--- config.mk ---
export PLATFORM = asap7
export DESIGN_NAME = multicycle_sequencer
export DESIGN_NICKNAME = d
export VERILOG_FILES = /design/src/rtl/multicycle_sequencer.sv
export SDC_FILE = /design/constraint.sdc
export NUM_CORES = 1
export LEC_CHECK = 0
export ABC_CLOCK_PERIOD_IN_PS = 400
export BUFFER_PORTS_ARGS = -buffer_cell BUFx4_ASAP7_75t_R
export CORE_ASPECT_RATIO = 1.1
export CORE_UTILIZATION = 56
export CORNER = TC
export DETAILED_ROUTE_END_ITERATION = 10
export GPL_ROUTABILITY_DRIVEN = 0
export PLACE_DENSITY = 0.82
export SLEW_MARGIN = 10
export SYNTH_ARGS = -nofsm -noshare
export SYNTH_HDL_FRONTEND = slang
export SYNTH_SLANG_ARGS = --single-unit
export TNS_END_PERCENT = 20
--- constraint.sdc ---
# times in ps, capacitances in fF
create_clock -name clk -period 400 [get_ports clk]
set_input_delay 80 -clock clk [delete_from_list [all_inputs] [get_ports clk]]
set_output_delay 80 -clock clk [all_outputs]
set_load 1 [all_outputs]
--- src/rtl/multicycle_sequencer.sv ---
// Multi-cycle RV32I control sequencer: steps one instruction at a time through the shared
// datapath, owns the single memory-port handshake, the memory watchdog and the retire counter.
module multicycle_sequencer #(
  parameter int CNT_W       = 32,
  parameter int MEM_TIMEOUT = 16
) (
  input  logic             clk,
  input  logic             rst_n,
  input  logic             run_i,
  input  logic [6:0]       opcode_i,
  input  logic             branch_taken_i,
  input  logic             mem_ready_i,
  output logic             mem_req_o,
  output logic             mem_we_o,
  output logic             addr_sel_o,
  output logic             ir_write_o,
  output logic             pc_write_o,
  output logic             pc_src_o,
  output logic             alu_src_o,
  output logic             reg_write_o,
  output logic             mem_to_reg_o,
  output logic             busy_o,
  output logic             halt_o,
  output logic [1:0]       trap_cause_o,
  output logic [2:0]       state_o,
  output logic [CNT_W-1:0] instret_o
);

  localparam logic [6:0] OP_R      = 7'b0110011;
  localparam logic [6:0] OP_I      = 7'b0010011;
  localparam logic [6:0] OP_LOAD   = 7'b0000011;
  localparam logic [6:0] OP_STORE  = 7'b0100011;
  localparam logic [6:0] OP_BRANCH = 7'b1100011;
  localparam int         WD_W      = $clog2(MEM_TIMEOUT + 1);

  typedef enum logic [2:0] {
    S_IDLE   = 3'd0,
    S_FETCH  = 3'd1,
    S_DECODE = 3'd2,
    S_EXEC   = 3'd3,
    S_MEM    = 3'd4,
    S_WB     = 3'd5,
    S_TRAP   = 3'd7
  } state_t;

  state_t           state_q, state_d;
  logic [CNT_W-1:0] instret_q, instret_d;
  logic [1:0]       trap_cause_q, trap_cause_d;
  logic [WD_W-1:0]  wdog_q, wdog_d;
  logic             timeout;
  logic             legal_op;
  logic             imm_op;
  state_t           boundary;

  always_ff @(posedge clk or negedge rst_n) begin
    if (!rst_n) begin
      state_q      <= S_IDLE;
      instret_q    <= '0;
      trap_cause_q <= 2'd0;
      wdog_q       <= '0;
    end else begin
      state_q      <= state_d;
      instret_q    <= instret_d;
      trap_cause_q <= trap_cause_d;
      wdog_q       <= wdog_d;
    end
  end

  always_comb begin
    state_d      = state_q;
    trap_cause_d = trap_cause_q;
    mem_req_o    = 1'b0;
    mem_we_o     = 1'b0;
    addr_sel_o   = 1'b0;
    ir_write_o   = 1'b0;
    pc_write_o   = 1'b0;
    pc_src_o     = 1'b0;
    alu_src_o    = 1'b0;
    reg_write_o  = 1'b0;
    mem_to_reg_o = 1'b0;

    legal_op = (opcode_i == OP_R) || (opcode_i == OP_I) || (opcode_i == OP_LOAD) ||
               (opcode_i == OP_STORE) || (opcode_i == OP_BRANCH);
    imm_op   = (opcode_i == OP_I) || (opcode_i == OP_LOAD) || (opcode_i == OP_STORE);
    // The wait cycle that brings the count up to MEM_TIMEOUT abandons the request.
    timeout  = !mem_ready_i && (wdog_q == WD_W'(MEM_TIMEOUT - 1));
    boundary = run_i ? S_FETCH : S_IDLE;

    case (state_q)
      S_IDLE: begin
        if (run_i) state_d = S_FETCH;
      end
      S_FETCH: begin
        mem_req_o = 1'b1;
        if (mem_ready_i) begin
          ir_write_o = 1'b1;
          state_d    = S_DECODE;
        end else if (timeout) begin
          state_d      = S_TRAP;
          trap_cause_d = 2'd2;
        end
      end
      S_DECODE: begin
        if (legal_op) begin
          state_d = S_EXEC;
        end else begin
          state_d      = S_TRAP;
          trap_cause_d = 2'd1;
        end
      end
      S_EXEC: begin
        alu_src_o = imm_op;
        if (opcode_i == OP_BRANCH) begin
          pc_write_o = 1'b1;
          pc_src_o   = branch_taken_i;
          state_d    = boundary;
        end else if ((opcode_i == OP_LOAD) || (opcode_i == OP_STORE)) begin
          state_d = S_MEM;
        end else begin
          state_d = S_WB;
        end
      end
      S_MEM: begin
        mem_req_o  = 1'b1;
        addr_sel_o = 1'b1;
        mem_we_o   = (opcode_i == OP_STORE);
        alu_src_o  = 1'b1;
        if (mem_ready_i) begin
          if (opcode_i == OP_STORE) begin
            pc_write_o = 1'b1;
            state_d    = boundary;
          end else begin
            state_d = S_WB;
          end
        end else if (timeout) begin
          state_d      = S_TRAP;
          trap_cause_d = 2'd2;
        end
      end
      S_WB: begin
        reg_write_o  = 1'b1;
        mem_to_reg_o = (opcode_i == OP_LOAD);
        pc_write_o   = 1'b1;
        state_d      = boundary;
      end
      S_TRAP: begin
        state_d = S_TRAP;
      end
      default: begin
        state_d = S_IDLE;
      end
    endcase

    wdog_d    = (mem_req_o && !mem_ready_i && (state_d == state_q)) ? wdog_q + WD_W'(1) : '0;
    instret_d = pc_write_o ? instret_q + CNT_W'(1) : instret_q;
  end

  assign busy_o       = (state_q != S_IDLE) && (state_q != S_TRAP);
  assign halt_o       = (state_q == S_TRAP);
  assign trap_cause_o = trap_cause_q;
  assign state_o      = state_q;
  assign instret_o    = instret_q;

endmodule

==> impl_metrics.yaml, run 1 <==
logic_synthesis:
  syn-cell-area_um2: 38.30
  syn_inst: 264
  yosysSeqAreaShare_pct: 41.57
  async_flop_share_pct: 100.0
  synth-main-ff-cell: "DFFASRHQNx1"
  yosys_register_bits: 42
  yosysUniqueCellTypes: 35
  synth_warnings: 1
  synth_area_per_cell_um2: 0.1451
setup_path:
  cp.required_ps: 320
  r2r_end: "instret_o[20]$_DFFE_PN0P_"
  reg2reg_depth: 5
  start_kind: "flip-flop"
  cp.arrival_ps: 306
  r2r-start: "state_o[1]$_DFF_PN0_"
  crit_path_max_incr_delay_ps: 98
  cp_slowest_cell: "DFFASRHQNx1"
  r2r_setup_slack_ps: 60
  worstPathCellList: "AND3x1 -> AND5x2 -> OR2x2 -> BUFx4"
  path_max_fanout: 10
  cp-end-kind: "output pin"
  path_class: "flip-flop to output pin"
place:
  portBuffers: 59
  place_hpwl_um: 508.6
  dpl.cell_count: 418
clocking:
  cts_inserted_buffers: 5
  cts-resized-gates: 0
  clock_path_buffers: 2
  cts_tree: "done"
  cts_hold_buffers: 0
  cts_setup_buffers: 0
  path_clk_slew_ps: 38
  htreeDepth: 2
  cts-root-buf: "BUFx2"
  clock_latency_ps: 54
  clock-sinks: 42
run:
  maxCapViolCount: 0
die:
  dieArea_um2: 105.5
  die_h_um: 10.67
  fp.coreArea_um2: 65.54
  die_x_um: 9.885
  ios: 60
  start_util_pct: 58.44
  placementRows: 31
timing:
  worst_slew_pin_slew_ps: 106.7
  fin_crit_ps: 386.5
  skew_ps: 5.879
  setup_tns_ps: 0
  timing.fmax_ghz: 2.587
  rsz0062_at_grt: "no"
  hold_viol_final: 0
  slew_viol_final: 0
  slew_headroom_pct: 66.64
  setup_violations: 0
  final.period_utilization_pct: 96.62
layout:
  insertedDiodeCount: 0
  multiInputGateArea_um2: 18.57
  areaGrowthSynthToFinish_pct: 24.93
  fin_nets: 375
  ff_latch_area_um2: 15.92
  drive_above_1_share_pct: 36.26
  final_util_pct: 73.01
  stdcell_count: 426
  fill_cells: 352
routing:
  first_pass_iters: 3
  drc: 0
  drt-total-wl_um: 670
  vias: 2618
  drt_iter0_markers: 111
  final_antenna_net_count: 0
  viasPerCell: 6.146
  wl_per_cell_um: 1.573
global_route:
  grt_pass1_wl_um: 1137
  grt_use_total_pct: 8.104
  grt_pass1_vias: 2581
  grt_remaining_overflow: 0
  grt_max_degree: 43
outcome:
  status: "finished, final reports clean"
power:
  cellLeakagePower_nw: 43.26
  ir_drop_mv: 3.217
  power_uw: 787.5
  pwr_density_cell_nw_per_um2: 16460
worst_hold_path:
  hp-class: "input pin to asynchronous set/reset pin"
==> synthesized netlist by cell type, drive strengths merged, types with 2 or more instances <==
| cell | n | area, um2 |
|---|---|---|
| AO21 | 3 | 0.2624 |
| OR4 | 9 | 0.9185 |
| OR2 | 4 | 0.4374 |
| DFFASRHQN | 42 | 15.92 |
| AND3 | 9 | 0.8019 |
| XNOR2 | 31 | 5.409 |
| OR5 | 6 | 0.7290 |
| AND5 | 3 | 0.5249 |
| NOR2 | 11 | 0.9623 |
| OA22 | 2 | 0.2916 |
| OA211 | 27 | 3.149 |
| NAND2 | 4 | 0.3499 |
| NOR3 | 2 | 0.4520 |
| AND2 | 6 | 0.5249 |
| OR3 | 11 | 0.9623 |
| OAI21 | 3 | 0.3499 |
| XOR2 | 3 | 0.4811 |
| OA21 | 10 | 1.021 |
| AND4 | 4 | 0.4082 |
| BUF | 12 | 1.239 |
| INV | 57 | 2.522 |
| AOI21 | 2 | 0.2333 |
==> area by class of cell <==
cell class	count	share of cell area, %
well taps	62	3.778
repair buffers	63	13.32
clock buffers	8	1.706
inverters	57	5.271
flip-flops and latches	42	33.27
multi-input cells	152	38.82
tie cells	42	3.839
==> worst max-delay path: cells and delay by family (launching register included) <==
family        cells  cell delay, ps
buf+inv           1              25
flops             1              98
simple gates      3             128
==> how the worst max path moves through the flow <==
stage                         start                        end  slack [ps]  depth (start not counted)
5_1_grt        state_o[1]$_DFF_PN0_                 pc_write_o           3                          4
3_5_place_dp            opcode_i[3]  instret_o[28]$_DFFE_PN0P_          41                          7
2_1_floorplan           opcode_i[3]                 pc_write_o          67                          5
3_3_place_gp            opcode_i[3]  instret_o[23]$_DFFE_PN0P_          43                          7
6_report       state_o[1]$_DFF_PN0_                 pc_write_o          14                          4
4_1_cts        state_o[1]$_DFF_PN0_                 pc_write_o          13                          4
==> logic make-up after synthesis <==
kind of cell / Yosys count / synth area share, %
other: 1 / 0.1142
flip-flops: 42 / 41.57
AND/OR/NAND/NOR: 69 / 18.46
AO/OA/AOI/OAI: 49 / 14.66
buffers and inverters: 69 / 9.821
XOR/XNOR: 34 / 15.38
==> metrics by stage <==
stage	cell area (um2)	hold WS [ps]	worst slack, ps
global placement	47.04	57.74	42.70
global route	47.85	35.46	3.021
finish	47.85	35.40	13.51
floorplan	40.10	55.46	67.24
CTS	47.85	37.06	12.83
detailed placement	47.04	58.48	40.85
==> registers in the layout, summed over array words and instances (netlist names) <==
| name | count |
|---|---|
| state_o | 3 |
| trap_cause_o | 2 |
| instret_o | 32 |
| wdog_q | 5 |
==> cells in the final DEF (no fill, tap or decap) <==
cell,instances
AND2x2,6
AND3x1,8
AND3x2,1
AND4x1,4
AND5x1,2
AND5x2,1
AO21x1,3
AO221x2,1
AOI21x1,2
BUFx10,1
BUFx2,6
BUFx3,4
BUFx4,59
BUFx8,1
DFFASRHQNx1,42
INVx1,55
INVx2,2
NAND2x1,4
NOR2x1,11
NOR3x1,1
NOR3x2,1
OA211x2,27
OA21x2,10
OA22x2,2
OAI21x1,3
OAI22x1,1
OR2x2,3
OR2x6,1
OR3x1,11
OR4x1,9
OR5x1,4
OR5x2,2
TIEHIx1,42
XNOR2x1,30
XNOR2x2,1
XOR2x2,3
==> power by group <==
group	leakage, nW	switching [mW]	internal, mW
registers	8.05	0.0680	0.192
clock network	0.955	0.0392	0.0340
logic	34.3	0.196	0.259
total	43.3	0.303	0.484
==> per-layer routing <==
layer	vias up	routed length [um]	global-route usage [%]
M4	28	61	2.762
M6	0	0	0
M7	-	0	0
M5	0	24	2.518
M2	1448	230	17.52
M1	988	-	-
M3	154	355	16.85
Power figures use the tool's default switching activity.
==> inputs of run 2 (changes only) <==
--- a/config.mk
+++ b/config.mk
@@ -14,4 +14,5 @@
 export GPL_ROUTABILITY_DRIVEN = 0
 export PLACE_DENSITY = 0.82
+export REMOVE_ABC_BUFFERS = 1
 export SLEW_MARGIN = 10
 export SYNTH_ARGS = -nofsm -noshare
==> constraint.sdc (replaced) <==
# times in ps, capacitances in fF
create_clock -name clk -period 400 [get_ports clk]
set_input_delay 0 -clock clk [delete_from_list [all_inputs] [get_ports clk]]
set_output_delay 0 -clock clk [all_outputs]
set_load 1 [all_outputs]
==> impl_metrics.yaml, run 2 (synthesized netlist as in run 1, its figures left out) <==
layout:
  final_cell_mix: "59 x BUFx4, 55 x INVx1, 42 x DFFASRHQNx1, 42 x TIEHIx1, 30 x XNOR2x1"
  areaGrowthSynthToFinish_pct: 25.50
  multiInputGateArea_um2: 18.69
  stdcell_count: 429
  fin_nets: 378
  final_util_pct: 73.35
  drive_above_1_share_pct: 36.51
  fin_area_um2: 48.07
  ff_latch_area_um2: 15.92
  fill_cells: 355
  layout_commonest_cell: "BUFx4"
  largest_register_ffs: 32
  insertedDiodeCount: 0
global_route:
  grt_pass1_vias: 2530
  grtUsagem4_pct: 3.376
  grt_remaining_overflow: 0
  gr-usage-m3_pct: 16.76
  grt_use_total_pct: 8.259
  grt_pass1_wl_um: 1138
  grt_max_degree: 43
  grt_use_m2_pct: 17.85
  top_usage_layer: "M2"
clocking:
  clock_latency_ps: 55
  cts_tree: "done"
  cts_setup_buffers: 0
  clock_path_buffers: 2
  clock-sinks: 42
  cts-root-buf: "BUFx2"
  path_clk_slew_ps: 39
  htreeDepth: 2
  cts_inserted_buffers: 5
die:
  die_h_um: 10.67
  placementRows: 31
  fp.coreArea_um2: 65.54
  ios: 60
  dieArea_um2: 105.5
  start_util_pct: 58.44
  die_x_um: 9.885
timing:
  final.period_utilization_pct: 93.74
  slew_headroom_pct: 39.15
  fin_crit_ps: 375.0
  holdWs_ps: 6.939
  slew_viol_final: 0
  rsz0062_at_grt: "no"
  setup_violations: 0
  hold_viol_final: 0
  fin_ws_ps: 25.05
  timing.fmax_ghz: 2.667
  worst_slew_pin_slew_ps: 194.7
  skew_ps: 6.156
  setup_tns_ps: 0
power:
  switching_power_uw: 301.2
  pwr_density_cell_nw_per_um2: 16300
  ir_drop_mv: 3.383
  p_seq_share_pct: 33.5
  cellLeakagePower_nw: 43.25
  p_comb_share_pct: 57.2
  p_int_uw: 482.2
  clockPowerShare_pct: 9.3
  power_uw: 783.4
  swShare_pct: 38.44
routing:
  wl_per_cell_um: 1.622
  final_antenna_net_count: 0
  viasPerCell: 6.238
  first_pass_iters: 4
  drt_iter0_markers: 55
  drc: 0
  drt-total-wl_um: 696
  vias: 2676
setup_path:
  reg2reg_depth: 4
  start_kind: "flip-flop"
  path_class: "flip-flop to output pin"
  r2r_end: "instret_o[9]$_DFFE_PN0P_"
  cp-end-kind: "output pin"
  cp.arrival_ps: 375
  cp.required_ps: 400
  r2r_setup_slack_ps: 58
  path_max_fanout: 32
  r2r-start: "state_o[1]$_DFF_PN0_"
outcome:
  status: "finished, final reports clean"
place:
  placed_area_um2: 46.77
  portBuffers: 59
  dpl.cell_count: 415
  place_hpwl_um: 510
  pre_cts_slack_ps: 48.47
worst_hold_path:
  hp-class: "input pin to asynchronous set/reset pin"
run:
  maxCapViolCount: 0
==> run 2: routing by layer <==
layer  up-vias  wire (um)
M1         995          -
M2        1461        233
M3         192        352
M4          28         90
M5           0         21
M6           0          0
M7           -          0
==> run 2: power by group through the flow <==
stage               clock network [mW]  logic (mW)  registers, mW
floorplan                            0       0.311          0.262
global placement                     0       0.440          0.266
finish                          0.0728       0.448          0.262
CTS                             0.0730       0.447          0.263
detailed placement                   0       0.444          0.268
global route                    0.0772       0.473          0.267
==> run 2: layout make-up <==
cell class	instances	area share [%]
Tap cell	62	3.761
Tie cell	42	3.822
Multi-Input combinational cell	153	38.88
Sequential cell	42	33.12
Timing Repair Buffer	65	13.47
Clock buffer	8	1.699
Inverter	57	5.247
==> run 2: worst max-delay path by stage <==
stage | start | to | slack [ps] | depth (start not counted)
2_1_floorplan | state_o[2]$_DFF_PN0_ | instret_o[26]$_DFFE_PN0P_ | 56 | 5
3_3_place_gp | state_o[1]$_DFF_PN0_ | instret_o[14]$_DFFE_PN0P_ | 50 | 4
3_5_place_dp | state_o[1]$_DFF_PN0_ | instret_o[14]$_DFFE_PN0P_ | 48 | 4
4_1_cts | state_o[1]$_DFF_PN0_ | pc_write_o | 10 | 4
5_1_grt | state_o[1]$_DFF_PN0_ | pc_write_o | 15 | 4
6_report | state_o[1]$_DFF_PN0_ | pc_write_o | 25 | 4
==> run 2: critical path, cell delays in order (launching register included) <==
cell and delay, ps:
DFFASRHQNx1 98, AND3x1 54, AND5x2 88, OR2x2 43, BUFx4 26
==> run 2: what timing repair did <==
item                                    4_1_cts  5_1_grt
hold buffers                                  5        0
hold endpoints to repair                     45        0
endpoints found under the setup margin        0        1
gates resized for setup                       0        0
==> inputs of run 3 (changes only) <==
MAX_ROUTING_LAYER = M5   (was unset)
REMOVE_ABC_BUFFERS = unset   (was 1)
==> impl_metrics.yaml, run 3 (synthesized netlist as in run 1, its figures left out) <==
global_route:
  grt_pass1_wl_um: 1114
  grt_remaining_overflow: 0
  grt_use_total_pct: 10.54
  grt_max_degree: 43
  grt_pass1_vias: 2528
layout:
  insertedDiodeCount: 0
  fin_nets: 378
  fin_area_um2: 48.10
  areaGrowthSynthToFinish_pct: 25.58
  largest_register_ffs: 32
  final_cell_mix: "59 x BUFx4, 55 x INVx1, 42 x DFFASRHQNx1, 42 x TIEHIx1, 30 x XNOR2x1"
  layout_commonest_cell: "BUFx4"
  drive_above_1_share_pct: 36.78
  fill_cells: 354
setup_path:
  r2r_end: "instret_o[9]$_DFFE_PN0P_"
  cp-end-kind: "output pin"
  r2r-start: "state_o[1]$_DFF_PN0_"
  r2r_setup_slack_ps: 63
  start_kind: "flip-flop"
  cp_slowest_cell: "DFFASRHQNx1"
  cp_num_buf_inv: 1
  reg2reg_depth: 4
  crit_start: "state_o[1]$_DFF_PN0_"
  path_delay_family: "simple AND/OR/NAND/NOR gates"
  cp.required_ps: 400
  crit_path_max_incr_delay_ps: 98
  path_max_fanout: 32
  worstPathCellList: "AND3x1 -> AND5x2 -> OR2x2 -> BUFx4"
  cp.arrival_ps: 368
  path_class: "flip-flop to output pin"
power:
  pwr_density_cell_nw_per_um2: 16400
  power_uw: 788.8
  ir_drop_mv: 3.568
  cellLeakagePower_nw: 43.46
routing:
  viasPerCell: 6.098
  vias: 2616
  highest_layer: "M5"
  wl_m4_um: 56
  wl_m3_um: 347
  final_antenna_net_count: 0
  drc: 0
  first_pass_iters: 4
  wirelength_m2_um: 247
  drt_iter0_markers: 41
  drt-total-wl_um: 678
  wl_per_cell_um: 1.580
place:
  pre_cts_slack_ps: 71.02
  placed_area_um2: 46.92
  place_hpwl_um: 505.9
  portBuffers: 59
timing:
  setup_violations: 0
  fin_ws_ps: 31.78
  skew_ps: 5.737
  timing.fmax_ghz: 2.716
  setup_tns_ps: 0
  hold_viol_final: 0
  slew_viol_final: 0
  worst_slew_pin_slew_ps: 186.7
  fin_crit_ps: 368.2
  rsz0062_at_grt: "no"
  final.period_utilization_pct: 92.06
  slew_headroom_pct: 41.67
outcome:
  status: "finished, final reports clean"
clocking:
  cts_setup_buffers: 0
  clock_latency_ps: 54
  cts-root-buf: "BUFx2"
  path_clk_slew_ps: 39
  cts_tree: "done"
  clock_path_buffers: 2
  htreeDepth: 2
  cts_inserted_buffers: 5
  clock-sinks: 42
die:
  die_h_um: 10.67
  start_util_pct: 58.44
  placementRows: 31
  fp.coreArea_um2: 65.54
  die_x_um: 9.885
  dieArea_um2: 105.5
  ios: 60
worst_hold_path:
  hp-class: "input pin to asynchronous set/reset pin"
run:
  maxCapViolCount: 0
run 3: worst min-delay path: stages:
cell   delay (ps)
BUFx2          13
BUFx4          22
BUFx2          78
run 3: metal layers:
| layer | track usage (%) | up-vias |
|---|---|---|
| M1 | - | 993 |
| M2 | 17.16 | 1440 |
| M3 | 17.33 | 157 |
| M4 | 1.995 | 26 |
| M5 | 2.924 | 0 |
| M6 | - | 0 |
| M7 | - | - |
run 3: where the power goes:
group	internal, mW	switching [mW]
Clock	0.0340	0.0396
Sequential	0.192	0.0724
Combinational	0.259	0.193
run 3: worst max-delay path by stage:
stage | end | slack, ps | depth (start not counted)
2_1_floorplan | instret_o[26]$_DFFE_PN0P_ | 96 | 6
3_3_place_gp | instret_o[23]$_DFFE_PN0P_ | 73 | 4
3_5_place_dp | instret_o[23]$_DFFE_PN0P_ | 71 | 4
4_1_cts | pc_write_o | 35 | 4
5_1_grt | pc_write_o | 20 | 4
6_report | pc_write_o | 32 | 4
run 3: layout make-up:
type,instances,area [um2],share of cell area [%]
multi-input combinational,152,18.57,38.62
sequential,42,15.92,33.10
timing repair buffer,66,6.619,13.76
inverter,57,2.522,5.244
tie,42,1.837,3.819
tap,62,1.808,3.759
clock buffer,8,0.8165,1.697
run 3: timing repair:
action | CTS | global route
gates resized for setup | 0 | 0
hold buffers | 5 | 0
endpoints found under the hold margin | 45 | 0
run 3: metrics by stage:
step	cells	util [%]	hold slack, ps
2_1_floorplan	305	-	-21.16
3_3_place_gp	416	71.59	22.64
3_5_place_dp	416	71.59	21.77
4_1_cts	429	73.39	9.279
5_1_grt	429	73.39	8.629
6_report	429	73.39	12.89
